<file path="config.mk">
export PLATFORM = ihp-sg13g2
export DESIGN_NAME = regfile_dump_flat
export DESIGN_NICKNAME = d
export VERILOG_FILES = /design/src/rtl/mspu_dbg_pkg.sv /design/src/rtl/regfile_dump_if.sv /design/src/rtl/regfile_dump.sv /design/src/flat_wrapper.sv
export SDC_FILE = /design/constraint.sdc
export NUM_CORES = 1
export LEC_CHECK = 0
export BUFFER_PORTS_ARGS = -buffer_cell sg13g2_buf_2
export CORE_AREA = 18 18 107 110
export DETAILED_ROUTE_END_ITERATION = 10
export DIE_AREA = 0 0 125 128
export GPL_ROUTABILITY_DRIVEN = 0
export PLACE_DENSITY_LB_ADDON = 0.08
export SETUP_SLACK_MARGIN = 0.4
export SYNTH_ARGS = -nofsm -noshare
export SYNTH_HDL_FRONTEND = slang
export SYNTH_SLANG_ARGS = --single-unit
</file>
<file path="constraint.sdc">
create_clock -name clk -period 1.9 [get_ports clk]
set_input_delay 0.38 -clock clk [delete_from_list [all_inputs] [get_ports clk]]
set_output_delay 0.38 -clock clk [all_outputs]
set_load 0.05 [all_outputs]
</file>
<file path="src/rtl/mspu_dbg_pkg.sv">
// Shared debug-path types: dump FSM state encoding and register-file geometry.
package mspu_dbg_pkg;

    typedef enum logic [1:0] {
        DUMP_IDLE,
        DUMP_LOAD,
        DUMP_SEND,
        DUMP_DONE
    } dump_state_t;

    localparam int REG_ADDR_W = 5;
    localparam int REG_DATA_W = 32;

endpackage

</file>
<file path="src/rtl/regfile_dump_if.sv">
// Valid/ready word stream from the register-file dumper to the debug link.
interface regfile_dump_if #(
    parameter int ADDR_W = 5,
    parameter int DATA_W = 32
);
    logic              dout_valid;
    logic              dout_ready;
    logic [DATA_W-1:0] dout_data;
    logic [ADDR_W-1:0] dout_idx;
    logic              dout_last;

    modport master (
        output dout_valid,
        input  dout_ready,
        output dout_data,
        output dout_idx,
        output dout_last
    );

    modport slave (
        input  dout_valid,
        output dout_ready,
        input  dout_data,
        input  dout_idx,
        input  dout_last
    );
endinterface

</file>
<file path="src/rtl/regfile_dump.sv">
// Walks register indices FIRST_REG..NUM_REGS-1 through read port A while the core is
// halted and streams each value out; index 0 always reads as zero.
module regfile_dump
    import mspu_dbg_pkg::*;
#(
    parameter int NUM_REGS  = 32,
    parameter int ADDR_W    = REG_ADDR_W,
    parameter int DATA_W    = REG_DATA_W,
    parameter int FIRST_REG = 0
) (
    input  logic              clk,
    input  logic              reset,
    input  logic              run,
    input  logic              start,
    output logic              busy,
    output logic              done,
    output logic              aborted,
    output logic [ADDR_W-1:0] raddr,
    input  logic [DATA_W-1:0] rdata,
    regfile_dump_if.master    dout
);

    localparam logic [ADDR_W-1:0] LAST_IDX  = ADDR_W'(NUM_REGS - 1);
    localparam logic [ADDR_W-1:0] FIRST_IDX = ADDR_W'(FIRST_REG);

    dump_state_t       r_state;
    logic [ADDR_W-1:0] r_raddr;
    logic              r_done;
    logic              r_aborted;
    logic              r_valid;
    logic [DATA_W-1:0] r_data;
    logic [ADDR_W-1:0] r_idx;
    logic              r_last;

    always_ff @(posedge clk) begin
        if (!reset) begin
            r_state   <= DUMP_IDLE;
            r_raddr   <= '0;
            r_done    <= 1'b0;
            r_aborted <= 1'b0;
            r_valid   <= 1'b0;
            r_data    <= '0;
            r_idx     <= '0;
            r_last    <= 1'b0;
        end else begin
            r_done    <= 1'b0;
            r_aborted <= 1'b0;
            case (r_state)
                DUMP_IDLE: begin
                    if (start && !run) begin
                        r_raddr <= FIRST_IDX;
                        r_state <= DUMP_LOAD;
                    end
                end
                DUMP_LOAD: begin
                    if (run) begin
                        r_valid   <= 1'b0;
                        r_aborted <= 1'b1;
                        r_state   <= DUMP_IDLE;
                    end else begin
                        r_data  <= (r_raddr == '0) ? '0 : rdata;
                        r_idx   <= r_raddr;
                        r_last  <= (r_raddr == LAST_IDX);
                        r_valid <= 1'b1;
                        r_state <= DUMP_SEND;
                    end
                end
                DUMP_SEND: begin
                    // run wins over a handshake landing on the same edge
                    if (run) begin
                        r_valid   <= 1'b0;
                        r_aborted <= 1'b1;
                        r_state   <= DUMP_IDLE;
                    end else if (dout.dout_ready) begin
                        r_valid <= 1'b0;
                        if (r_last) begin
                            r_done  <= 1'b1;
                            r_state <= DUMP_DONE;
                        end else begin
                            r_raddr <= r_raddr + ADDR_W'(1);
                            r_state <= DUMP_LOAD;
                        end
                    end
                end
                DUMP_DONE: begin
                    r_state <= DUMP_IDLE;
                end
                default: begin
                    r_state <= DUMP_IDLE;
                end
            endcase
        end
    end

    assign busy            = (r_state != DUMP_IDLE);
    assign done            = r_done;
    assign aborted         = r_aborted;
    assign raddr           = r_raddr;
    assign dout.dout_valid = r_valid;
    assign dout.dout_data  = r_data;
    assign dout.dout_idx   = r_idx;
    assign dout.dout_last  = r_last;

endmodule

</file>
<file path="src/flat_wrapper.sv">
// flat-port wrapper written by rule: the top's interface ports become plain ports
module regfile_dump_flat import mspu_dbg_pkg::*;
#(
    parameter int NUM_REGS  = 32,
    parameter int ADDR_W    = REG_ADDR_W,
    parameter int DATA_W    = REG_DATA_W,
    parameter int FIRST_REG = 0
)
  (clk, reset, run, start, busy, done, aborted, raddr, rdata, dout_dout_valid, dout_dout_ready, dout_dout_data, dout_dout_idx, dout_dout_last);
  regfile_dump_if #(.ADDR_W(ADDR_W), .DATA_W(DATA_W)) dout_i ();
  input  logic clk;
  input  logic reset;
  input  logic run;
  input  logic start;
  output logic busy;
  output logic done;
  output logic aborted;
  output logic [ADDR_W-1:0] raddr;
  input  logic [DATA_W-1:0] rdata;
  output wire logic [$bits(dout_i.dout_valid)-1:0] dout_dout_valid;
  input wire logic [$bits(dout_i.dout_ready)-1:0] dout_dout_ready;
  output wire logic [$bits(dout_i.dout_data)-1:0] dout_dout_data;
  output wire logic [$bits(dout_i.dout_idx)-1:0] dout_dout_idx;
  output wire logic [$bits(dout_i.dout_last)-1:0] dout_dout_last;
  assign dout_dout_valid = dout_i.dout_valid;
  assign dout_i.dout_ready = dout_dout_ready;
  assign dout_dout_data = dout_i.dout_data;
  assign dout_dout_idx = dout_i.dout_idx;
  assign dout_dout_last = dout_i.dout_last;
  regfile_dump #(.NUM_REGS(NUM_REGS), .ADDR_W(ADDR_W), .DATA_W(DATA_W), .FIRST_REG(FIRST_REG)) u_core (.clk(clk), .reset(reset), .run(run), .start(start), .busy(busy), .done(done), .aborted(aborted), .raddr(raddr), .rdata(rdata), .dout(dout_i));
endmodule
</file>
==> flow_results.org, run 1 <==
** Worst hold path
- In this run the most critical hold path is launched from u_core.dout.dout_data[3].
- Classification of the worst-slack hold path :: register to register

** Floorplan
- I/O pin count :: 84
- Tapcells :: 0
- Die area :: 16,000 um^2
- Measured along the x axis, the die boundary spans 125 um.
- Starting density of the core :: 0.521
- Height of the chip :: 128 um
- After floorplanning, the core was divided into 24 placement rows.
- The region available for standard cell placement spans 8010 um^2.

** Timing
- In the final timing run, aggregate negative setup slack is 0 ns.
- Setup repair after global routing missed its margin :: false
- Remaining max-slew budget at the tightest pin :: 0.906
- Max-fanout violation count :: 0
- After layout, the minimum clock period comes to 1.26 ns.
- Hold violation count in the final report :: 0
- Dividing the final minimum period by the clock period gives 0.661.
- The max-slew violation total from the final report came to 0.
- Based on the critical path, the design can be clocked at up to 0.796 GHz.
- Worst Clk Skew :: 0.00578 ns
- Setup violations remaining at the end of the flow were counted as 0.
- At the pin with the least slew margin, the transition time is 0.236 ns.

** Global route
- Largest net degree at the start of global routing :: 9
- Gr usage total :: 0.0756
- The first global-routing pass estimated 13.3 mm of wire.
- Grt ovf :: 0
- Number of antenna violations at the first check in global routing :: 0
- The number of global-route vias before repair came to 2,072.

** Final layout
- Net total in the final layout :: 421
- Once layout is complete, the utilization of the core stands at 0.653.
- Of the cells placed in the final design, the portion with a size suffix greater than 1 is 0.257.
- From synthesis to final layout, the design area changed by 25.3%.
- Ant diodes :: 0
- The finished cells cover 5230 um^2.

** Power
- Total power per unit cell area :: 351 nW/um^2
- Power share of the sequential group :: 0.746
- Switching part of the total :: 0.144
- In this run the power spent charging and discharging nets is 0.264 mW.
- The worst-case IR drop observed on VDD is 2660 uV.
- In this run the static leakage power is 195 nW.
- Clock group share of total power :: 0.209
- Internal power contribution :: 1.57 mW
- Of the total power, combinational logic draws 0.045.

** Synthesis
- Counting flops and latches in the post-synthesis netlist gives 48.
- For this run, the number of Yosys warnings is 1.
- Cell area after synthesis :: 4180 um^2
- Number of different library cells in the post-synthesis netlist :: 27
- Among all flip-flop cells after synthesis, the most frequent one is sg13g2_dfrbpq_1.
- Portion of the post-synthesis area used by sequential elements :: 0.563
- Synth Instances :: 238
- Per-instance average area after synthesis :: 17.5 um^2

** Setup path
- Data required time of the worst path :: 2.01 ns
- Worst-path maximum fanout :: 8
- In this run the critical register-to-register path is launched from u_core.raddr[1].
- For the worst setup path, the data arrival time is 1.36 ns.
- STA classifies the critical path endpoint as a register.
- In this run the worst setup path begins at u_core.raddr[1].
- The setup path with the least slack is of type register to register.
- Worst setup SP type :: register

** Clock tree
- Number of buffers on the longest clock path :: 2
- Root buffer selected by CTS :: sg13g2_buf_4
- Hold repair after CTS inserted 0 buffers.
- Register clock-pin slew on the reported worst setup and hold paths :: 0.04 ns
- In this run, CTS created clock tree buffers numbering 9.
- The clock reaches the later pin of the worst-skew pair after 0.23 ns.
- CTS built an H-tree with a depth of 3.
- The number of gates resized after CTS was 0.
- TritonCTS clock tree :: built
- Post-CTS Setup Bufs :: 0
- Counting every sink on the clock net gives 48.

** Drt
- Summed over all layers, the routed wires come to 8.53 mm.
- The detailed router finished its first iteration with 97 violations.
- For this run, design rule violations remaining after detail routing come to 0.
- Number of detailed-routing iterations run before antenna repair :: 4
- Final ANT Viol Nets :: 0
- Detailed routing inserted a total of 1,977 vias.
- In the routed layout, each cell is associated on average with a via count of 5.18.
- Routed len/inst :: 22.3 um

** Place
- The placed instances occupy a cell area of 5100 um^2.
- Port buffer count :: 83
- Placed wire-length estimate :: 6.82 mm

** Run
- The tool flagged a number of max-cap violations equal to 0.

** Run status
- The flow ran to the end, and the final reports show no timing, DRC or antenna violations.
==> worst paths after layout <==
kind	endpoint	slack, ns	cells after the start
max reg2reg	u_core.dout.dout_data[19]	0.64	6
min reg2reg	u_core.dout.dout_data[3]	0.30	2
max	u_core.dout.dout_data[19]	0.64	6
min	u_core.dout.dout_data[3]	0.30	2
==> Yosys cell counts, types with 2 or more instances <==
cell | n | area share
sg13g2_inv_1 | 2 | 0.0026
sg13g2_buf_1 | 4 | 0.0070
sg13g2_nand2b_1 | 3 | 0.0065
sg13g2_nor3_1 | 2 | 0.0043
sg13g2_a21oi_1 | 42 | 0.091
sg13g2_nand3_1 | 34 | 0.074
sg13g2_nor2_1 | 11 | 0.019
sg13g2_o21ai_1 | 7 | 0.015
sg13g2_buf_2 | 3 | 0.0065
sg13g2_buf_4 | 3 | 0.010
sg13g2_nor2b_1 | 2 | 0.0043
sg13g2_buf_16 | 3 | 0.033
sg13g2_and2_1 | 3 | 0.0065
sg13g2_or2_1 | 3 | 0.0065
sg13g2_nand2_1 | 50 | 0.087
sg13g2_a22oi_1 | 4 | 0.010
sg13g2_dfrbpq_1 | 48 | 0.56
sg13g2_nor4_1 | 2 | 0.0052
sg13g2_buf_8 | 4 | 0.023
==> final cells by class <==
type / count / area [um^2]
Fill cell: 431 / 2780
Sequential cell: 48 / 2350
Clock buffer: 9 / 131
Multi-Input combinational cell: 170 / 1480
Tie cell: 48 / 348
Inverter: 2 / 10.9
Timing Repair Buffer: 105 / 916
==> routing by layer <==
layer   up-vias  track usage  wire (um)
Metal1     1089            -          -
Metal2      857        0.209       4760
Metal3       31        0.108       3630
Metal4        0            0        145
Metal5        -            0          0
==> through the flow <==
stage	hold slack [ns]	power, mW	setup slack [ns]	instances
2_1_floorplan	0.317	1.44	0.893	285
3_3_place_gp	0.280	1.47	0.657	373
3_5_place_dp	0.287	1.47	0.620	373
4_1_cts	0.300	1.85	0.647	382
5_1_grt	0.310	1.89	0.482	382
6_report	0.296	1.84	0.644	382
==> cell usage in the layout (no fill, tap or decap) <==
| master | count |
|---|---|
| sg13g2_dfrbpq_1 | 48 |
| sg13g2_o21ai_1 | 7 |
| sg13g2_buf_1 | 20 |
| sg13g2_tiehi | 48 |
| sg13g2_nor2_2 | 1 |
| sg13g2_nand2b_2 | 1 |
| sg13g2_nor3_2 | 1 |
| sg13g2_nand2b_1 | 3 |
| sg13g2_nor2_1 | 11 |
| sg13g2_mux2_1 | 1 |
| sg13g2_nand3_1 | 34 |
| sg13g2_nor4_1 | 2 |
| sg13g2_a22oi_1 | 4 |
| sg13g2_nand3b_1 | 1 |
| sg13g2_and2_1 | 3 |
| sg13g2_buf_4 | 9 |
| sg13g2_nand2_1 | 50 |
| sg13g2_nor2b_1 | 2 |
| sg13g2_a21oi_1 | 42 |
| sg13g2_or2_1 | 3 |
| sg13g2_a21oi_2 | 1 |
| sg13g2_nor3_1 | 2 |
| sg13g2_buf_2 | 85 |
| sg13g2_nand4_1 | 1 |
| sg13g2_inv_1 | 2 |
==> worst max-delay path: stages, from the launching register on <==
cell and delay, ns:
sg13g2_dfrbpq_1 0.24, sg13g2_nor4_1 0.18, sg13g2_nand2b_1 0.25, sg13g2_buf_1 0.15, sg13g2_buf_1 0.16, sg13g2_nand3_1 0.08, sg13g2_a21oi_1 0.07
==> power groups by stage <==
| stage | sequential [mW] | combinational, mW | clock, mW |
|---|---|---|---|
| detailed placement | 1.39 | 0.0814 | 0 |
| global placement | 1.39 | 0.0811 | 0 |
| floorplan | 1.39 | 0.0497 | 0 |
| CTS | 1.37 | 0.0816 | 0.399 |
| finish | 1.37 | 0.0833 | 0.384 |
| global route | 1.37 | 0.0932 | 0.432 |
==> registers in the layout, indices dropped and copies added (netlist names) <==
register and flops:
u_core.aborted 1, u_core.raddr 5, u_core.dout.dout_idx 5, u_core.dout.dout_data 32, u_core.dout.dout_last 1, u_core.dout.dout_valid 1, u_core.r_state 2, u_core.done 1
==> logic make-up after synthesis <==
kind of cell           count (synthesis)  share of synthesized area
DFF                                   48                      0.563
buffers and inverters                 19                     0.0817
and+or+nand+nor                      115                      0.229
other                                  1                    0.00174
muxes                                  1                    0.00434
AOI/OAI and AO/OA                     54                      0.120
Note: power is estimated with default switching activity, not from simulation.
==> run 2, diff against run 1 <==
--- a/config.mk
+++ b/config.mk
@@ -6,9 +6,9 @@
 export NUM_CORES = 1
 export LEC_CHECK = 0
 export BUFFER_PORTS_ARGS = -buffer_cell sg13g2_buf_2
-export CORE_AREA = 18 18 107 110
+export CORE_AREA = 18 18 87 157
 export DETAILED_ROUTE_END_ITERATION = 10
-export DIE_AREA = 0 0 125 128
+export DIE_AREA = 0 0 105 175
 export GPL_ROUTABILITY_DRIVEN = 0
 export PLACE_DENSITY_LB_ADDON = 0.08
 export SETUP_SLACK_MARGIN = 0.4
==> constraint.sdc (replaced) <==
create_clock -name clk -period 1.1 [get_ports clk]
set_input_delay 0.22 -clock clk [delete_from_list [all_inputs] [get_ports clk]]
set_output_delay 0.22 -clock clk [all_outputs]
set_load 0.05 [all_outputs]
==> flow_results.org, run 2 (synthesized netlist as in run 1, its figures left out) <==
** Timing
- The final critical delay including setup and external delays is 0.939 ns (was 1.26 ns).
- Worst Clk Skew :: 0.00648 ns (was 0.00578 ns)
- Final max-slew violation count :: 0 (unchanged)
- Pin slew with the least headroom to its limit :: 0.191 ns (was 0.236 ns)
- Final setup violation count :: 0 (unchanged)
- Final critical-path share of the clock period :: 0.854 (was 0.661)
- Max-fanout violation count :: 0 (unchanged)
- The hold violation total from the final report came to 0 (unchanged).
- Setup repair after global routing missed its margin: true (was false).
- The setup slack after layout was 0.161 ns (was 0.644 ns).
- Remaining max-slew budget at the tightest pin :: 0.924 (was 0.906)
- The worst hold slack after final layout came to 0.149 ns (was 0.296 ns).
- The setup TNS is 0 ns (unchanged).
- Highest achievable clock rate :: 1.06 GHz (was 0.796 GHz)

** Place
- Placed wire-length estimate :: 7.41 mm (was 6.82 mm)
- The number of cells after detailed placement was 379 (was 373).
- Port buffer count :: 83 (unchanged)
- The cell area reported after detailed placement was 5260 um^2 (was 5100 um^2).
- The worst setup timing slack at the placement stage is 0.108 ns (was 0.620 ns).

** Final layout
- The non-filler instance count after layout is 469 (was 382).
- Share of layout cells above drive strength 1 :: 0.431 (was 0.257)
- Total non-filler cell area in the finished layout :: 7320 um^2 (was 5230 um^2)
- The synthesis-to-finish area growth came to 75.3% (was 25.3%).
- Most frequent cells in the layout :: 70 x sg13g2_buf_1, 61 x sg13g2_buf_8, 48 x sg13g2_tiehi (was 85 x sg13g2_buf_2, 50 x sg13g2_nand2_1, 48 x sg13g2_dfrbpq_1, 48 x sg13g2_tiehi, 42 x sg13g2_a21oi_1)
- Number of flip-flops in the largest register :: 32 (unchanged)
- Net total in the final layout :: 501 (was 421)
- The share of the core filled with cells was 0.784 (was 0.653).
- Most common cell after layout, fill and taps aside :: sg13g2_buf_1 (was sg13g2_buf_2)
- Ant diodes :: 0 (unchanged)

** Global route
- The pin count of the biggest net entering global routing came to 9 (unchanged).
- First-pass GRT wire length :: 16.0 mm (was 13.3 mm)
- The initial antenna violation count came to 0 (unchanged).
- Vias in the first global route :: 2,260 (was 2,072)
- Gr usage total :: 0.0839 (was 0.0756)
- The total global routing overflow came to 0 (unchanged).

** Drt
- The detailed-route wire length came to 10.9 mm (was 8.53 mm).
- Top metal layer carrying routed signals :: Metal4 (unchanged)
- The via-per-instance ratio is 5.10 (was 5.18).
- The residual antenna-violating net count after detailed routing was 0 (unchanged).
- Routed len/inst :: 23.2 um (was 22.3 um)
- The wire length on Metal2 came to 6.92 mm (was 4.76 mm).
- DRC :: 0 (unchanged)
- Metal3 wire length :: 3.59 mm (was 3.63 mm)
- The detailed-routing iteration count for the pre-antenna-repair pass is 4 (unchanged).
- DRT iter0 DRCs :: 152 (was 97)
- The wire length on Metal4 came to 391 um (was 145 um).
- The total via count in the routed design was 2,390 (was 1,977).

** Floorplan
- The die boundary height was 175 um (was 128 um).
- Area of the core :: 9340 um^2 (was 8010 um^2)
- The count of inserted tapcells came to 0 (unchanged).
- The full die area was 18,400 um^2 (was 16,000 um^2).
- The I/O pin count was 84 (unchanged).
- Starting density of the core :: 0.447 (was 0.521)
- Row count :: 36 (was 24)
- The horizontal die dimension was 105 um (was 125 um).

** Power
- The static leakage was 207 nW (was 195 nW).
- The worst supply voltage drop on vdd is 5360 uV (was 2660 uV).
- The power density over cell area is 460 nW/um^2 (was 351 nW/um^2).
- Total power after layout :: 3.37 mW (was 1.84 mW)

** Clock tree
- The clock slew at the register clock pins of the worst setup and hold paths was 0.05 ns (was 0.04 ns).
- The number of buffers created by CTS came to 9 (unchanged).
- The number of hold buffers added after CTS is 0 (unchanged).
- Count of H-tree levels built during CTS :: 3 (unchanged)
- Number of buffers on the longest clock path :: 2 (unchanged)
- Insertion delay of the later-clocked pin in the worst-skew pair :: 0.24 ns (was 0.23 ns)
- TritonCTS Sinks :: 48 (unchanged)
- The clock tree from TritonCTS is built (unchanged).
- The clock root buffer is sg13g2_buf_4 (unchanged).

** Setup path
- Data required time of the worst path :: 1.22 ns (was 2.01 ns)
- The biggest fanout along the worst timing path is 5 (was 8).
- The startpoint-to-endpoint class of the critical path is register to register (unchanged).
- Critical path's slowest cell :: sg13g2_dfrbpq_2 (was sg13g2_nand2b_1)
- Largest stage delay, worst path :: 0.20 ns (was 0.25 ns)
- Data arrival time at the worst-slack endpoint :: 1.06 ns (was 1.36 ns)
- Crit-path cells :: nand2b_2 > nor2_2 > buf_8 > buf_1 > buf_8 > nand3_1 > a21oi_1 (was nor4_1 > nand2b_1 > buf_1 > buf_1 > nand3_1 > a21oi_1)
- The nature of the critical path startpoint is a register (unchanged).
- Most common cell on crit path :: sg13g2_buf_8 (was sg13g2_buf_1)
- Crit. End Element :: register (unchanged)

** Run status
- Run status: finished, final reports clean (unchanged).

** Worst hold path
- Classification of the worst-slack hold path :: input pin to register (was register to register)

** Run
- The max capacitance violation total was 0 (unchanged).
-- run 2: changes by cell type in the layout (fill, tap and decap cells not counted), sizes merged --
cell	previous run	this run
buf	114	201
-- run 2: layer usage --
layer	vias up	global-route usage
Metal2	1063	0.255
Metal5	-	0
Metal4	0	0.00258
Metal3	65	0.0960
Metal1	1262	-
-- run 2: area by class of cell --
| cell class | instances | area [um^2] |
|---|---|---|
| sequential | 48 | 2430 |
| tie | 48 | 348 |
| fill | 379 | 2020 |
| timing repair buffer | 185 | 2770 |
| clock buffer | 16 | 181 |
| multi-input combinational | 170 | 1570 |
| inverter | 2 | 10.9 |
-- run 2: final timing paths --
path	startpoint	to	depth (start not counted)	slack [ns]
max	u_core.r_state[1]	u_core.dout.dout_data[24]	7	0.16
min	rdata[24]	u_core.dout.dout_data[24]	3	0.15
max reg2reg	u_core.r_state[1]	u_core.dout.dout_data[24]	7	0.16
min reg2reg	u_core.dout.dout_data[9]	u_core.dout.dout_data[9]	2	0.31
-- run 2: worst max-delay path: cells and delay by family (launching register included) --
kind                   cells  cell delay, ns
AOI/OAI and AO/OA          1            0.06
and+or+nand+nor            3            0.28
DFF                        1            0.20
buffers and inverters      3            0.27
-- run 2: report_power, final --
group	total, mW	internal, mW	switching, mW
Sequential	2.37	2.37	0.00398
Clock	0.781	0.372	0.409
Combinational	0.217	0.107	0.111
Total	3.37	2.85	0.523
-- run 2: repair_timing --
action | in CTS | in global routing
setup buffers | 51 | 23
resized for setup | 174 | 27
pin swaps | 69 | 13
endpoints found under the setup margin | 93 | 94
==> run 3, diff against run 2 <==
==> constraint.sdc (replaced) <==
create_clock -name clk -period 1.1 [get_ports clk]
set_input_delay 0.165 -clock clk [delete_from_list [all_inputs] [get_ports clk]]
set_output_delay 0.165 -clock clk [all_outputs]
set_load 0.05 [all_outputs]
==> flow_results.org, run 3 (synthesized netlist as in run 1, its figures left out) <==
** Setup path
- WS Path Type :: register to register (unchanged)
- R2R setup slack :: 0.13 ns (was 0.16 ns)
- Startpoint of the lowest-slack register-to-register path :: u_core.r_state[1] (unchanged)
- Crit. End Element :: register (unchanged)
- Data arrival time at the worst-slack endpoint :: 1.07 ns (was 1.06 ns)
- Worst setup SP type :: register (unchanged)
- The biggest fanout along the worst timing path is 5 (unchanged).
- Reg-to-reg endpoint :: u_core.dout.dout_data[22] (was u_core.dout.dout_data[24])
- Data required time of the worst path :: 1.20 ns (was 1.22 ns)
- R2r worst-path depth :: 6 (was 7)

** Place
- The number of cells after detailed placement was 379 (unchanged).
- Placed wire-length estimate :: 7.33 mm (was 7.41 mm)
- The cell area reported after detailed placement came to 5200 um^2 (was 5260 um^2).
- Port buffer count :: 83 (unchanged)

** Timing
- The worst hold slack after final layout is 0.116 ns (was 0.149 ns).
- Setup repair after global routing missed its margin :: true (unchanged)
- The worst-case clock skew came to 0.00394 ns (was 0.00648 ns).
- The total setup violations reported at the end of the flow came to 0 (unchanged).
- The hold violation total from the final report is 0 (unchanged).
- The final critical delay including setup and external delays was 0.969 ns (was 0.939 ns).
- The setup TNS was 0 ns (unchanged).
- Max-fanout violation count :: 0 (unchanged)
- The final cycle utilization of the critical path is 0.881 (was 0.854).
- Highest achievable clock rate :: 1.03 GHz (was 1.06 GHz)
- The max-slew violation total from the final report came to 0 (unchanged).
- Pin slew with the least headroom to its limit :: 0.172 ns (was 0.191 ns)
- Remaining max-slew budget at the tightest pin :: 0.932 (was 0.924)

** Global route
- The number of global-route vias before repair is 2,217 (was 2,260).
- The pin count of the biggest net entering global routing is 9 (unchanged).
- Gr usage total :: 0.0781 (was 0.0839)
- The total global routing overflow came to 0 (unchanged).
- First-pass GRT wire length :: 15.4 mm (was 16.0 mm)
- The initial antenna violation count came to 0 (unchanged).

** Power
- The sequential share of power is 0.712 (was 0.704).
- Worst IR drop on VDD :: 3210 uV (was 5360 uV)
- The cell-internal power came to 2.83 mW (was 2.85 mW).
- Sw power :: 0.493 mW (was 0.523 mW)
- Total power per unit cell area :: 472 nW/um^2 (was 460 nW/um^2)
- Logic gate share of total power :: 0.060 (was 0.065)
- The static leakage was 219 nW (was 207 nW).
- Switching part of the total :: 0.148 (was 0.155)
- The fraction of power consumed by the clock network was 0.227 (was 0.232).

** Clock tree
- TritonCTS clock tree :: built (unchanged)
- Number of buffers on the longest clock path :: 2 (unchanged)
- Insertion delay of the later-clocked pin in the worst-skew pair :: 0.23 ns (was 0.24 ns)
- Count of H-tree levels built during CTS :: 3 (unchanged)
- The number of buffers created by CTS came to 9 (unchanged).
- Root buffer selected by CTS :: sg13g2_buf_4 (unchanged)
- The clock slew at the register clock pins of the worst setup and hold paths was 0.05 ns (about the same).
- The number of sinks handled by clock tree synthesis came to 48 (unchanged).
- Hold bufs inserted after CTS :: 0 (unchanged)

** Drt
- The violation count after the first detailed-route iteration was 64 (was 152).
- Number of detailed-routing iterations run before antenna repair :: 4 (unchanged)
- Total length of routed wires :: 10.3 mm (was 10.9 mm)
- Via-to-Cell Ratio :: 5.04 (was 5.10)
- The number of remaining DRC errors was 0 (unchanged).
- Routed len/inst :: 22.8 um (was 23.2 um)
- Final ANT Viol Nets :: 0 (unchanged)
- Overall via count from detail_route :: 2,276 (was 2,390)

** Final layout
- The number of flip-flops in the largest register is 32 (unchanged).
- The total number of nets in the final design is 484 (was 501).
- Post-route core utilization :: 0.755 (was 0.784)
- Non-Filler Instances :: 452 (was 469)
- The synthesis-to-finish area growth came to 68.8% (was 75.3%).
- The number of antenna cells inserted was 0 (unchanged).
- The area of all placed cells without fillers came to 7050 um^2 (was 7320 um^2).
- Share of layout cells above drive strength 1 :: 0.418 (was 0.431)
- Most frequent cells in the layout :: 60 x sg13g2_buf_1, 60 x sg13g2_buf_8, 48 x sg13g2_tiehi (was 70 x sg13g2_buf_1, 61 x sg13g2_buf_8, 48 x sg13g2_tiehi)
- The number of filler instances in the final layout is 408 (was 379).

** Floorplan
- The I/O pin count came to 84 (unchanged).
- Area of the core :: 9340 um^2 (unchanged)
- The initial core utilization is 0.447 (unchanged).
- The number of rows created at floorplan is 36 (unchanged).
- Die area :: 18,400 um^2 (unchanged)
- Tapcells :: 0 (unchanged)
- X dimension of the die :: 105 um (unchanged)
- Height of the chip :: 175 um (unchanged)

** Worst hold path
- The worst min-delay path startpoint is rdata[21] (was rdata[24]).
- Instance count along the most critical hold path :: 3 (unchanged)
- The hold path endpoint was u_core.dout.dout_data[21] (was u_core.dout.dout_data[24]).
- The worst min-delay path class is input pin to register (unchanged).

** Run
- The max capacitance violation total came to 0 (unchanged).

** Run status
- Run status: finished, final reports clean (unchanged).
-- run 3: cell count changes in the layout (fill, tap and decap cells not counted), moves of 3 or more --
cell,delta
sg13g2_nand2_1,+7
sg13g2_buf_2,-3
sg13g2_buf_16,-3
sg13g2_nand2_2,-7
sg13g2_buf_1,-10
-- run 3: worst max path at each step --
stage | startpoint | to | slack, ns | cells past startpoint
after floorplan | u_core.raddr[1] | u_core.dout.dout_data[0] | 0.23 | 6
after global placement | u_core.r_state[1] | u_core.dout.dout_data[23] | 0.12 | 6
after detailed placement | u_core.r_state[1] | u_core.dout.dout_data[30] | 0.07 | 6
after CTS | u_core.r_state[1] | u_core.dout.dout_data[5] | 0.18 | 6
after global routing | u_core.r_state[1] | u_core.dout.dout_data[20] | 0.09 | 6
final | u_core.r_state[1] | u_core.dout.dout_data[22] | 0.13 | 6
-- run 3: power groups by stage --
stage / Clock, mW / Combinational [mW] / Sequential, mW
2_1_floorplan: 0 / 0.0861 / 2.40
3_3_place_gp: 0 / 0.146 / 2.40
3_5_place_dp: 0 / 0.146 / 2.40
4_1_cts: 0.780 / 0.188 / 2.37
5_1_grt: 0.847 / 0.219 / 2.37
6_report: 0.757 / 0.200 / 2.37
-- run 3: metrics by stage --
step / worst slack (ns) / total power, mW
2_1_floorplan: 0.226 / 2.49
3_3_place_gp: 0.116 / 2.54
3_5_place_dp: 0.0710 / 2.54
4_1_cts: 0.176 / 3.34
5_1_grt: 0.0940 / 3.43
6_report: 0.131 / 3.33
-- run 3: per-layer routing --
| metal | GRT usage | vias to the layer above | routed length [um] |
|---|---|---|---|
| Metal3 | 0.0950 | 43 | 3380 |
| Metal4 | 0 | 0 | 174 |
| Metal5 | 0 | - | 0 |
| Metal1 | - | 1229 | - |
| Metal2 | 0.233 | 1004 | 6730 |
-- run 3: critical path, stage by stage, from the launching register on --
cell and delay (ns):
sg13g2_dfrbpq_2 0.20, sg13g2_nand2b_2 0.12, sg13g2_nor2_2 0.14, sg13g2_buf_8 0.13
sg13g2_buf_8 0.07, sg13g2_nand3_1 0.08, sg13g2_a21oi_1 0.10
-- run 3: area by class of cell --
type,instances,area (um^2),area share
clock buffers,16,181,0.0257
inverters,2,10.9,0.00154
tie cells,48,348,0.0494
flip-flops and latches,48,2430,0.345
multi-input cells,170,1560,0.222
repair buffers,168,2510,0.356
-- run 3: timing repair --
item,in CTS,in global routing
resized for setup,172,18
pin swaps,73,13
setup buffers,37,20
setup endpoints to repair,93,95
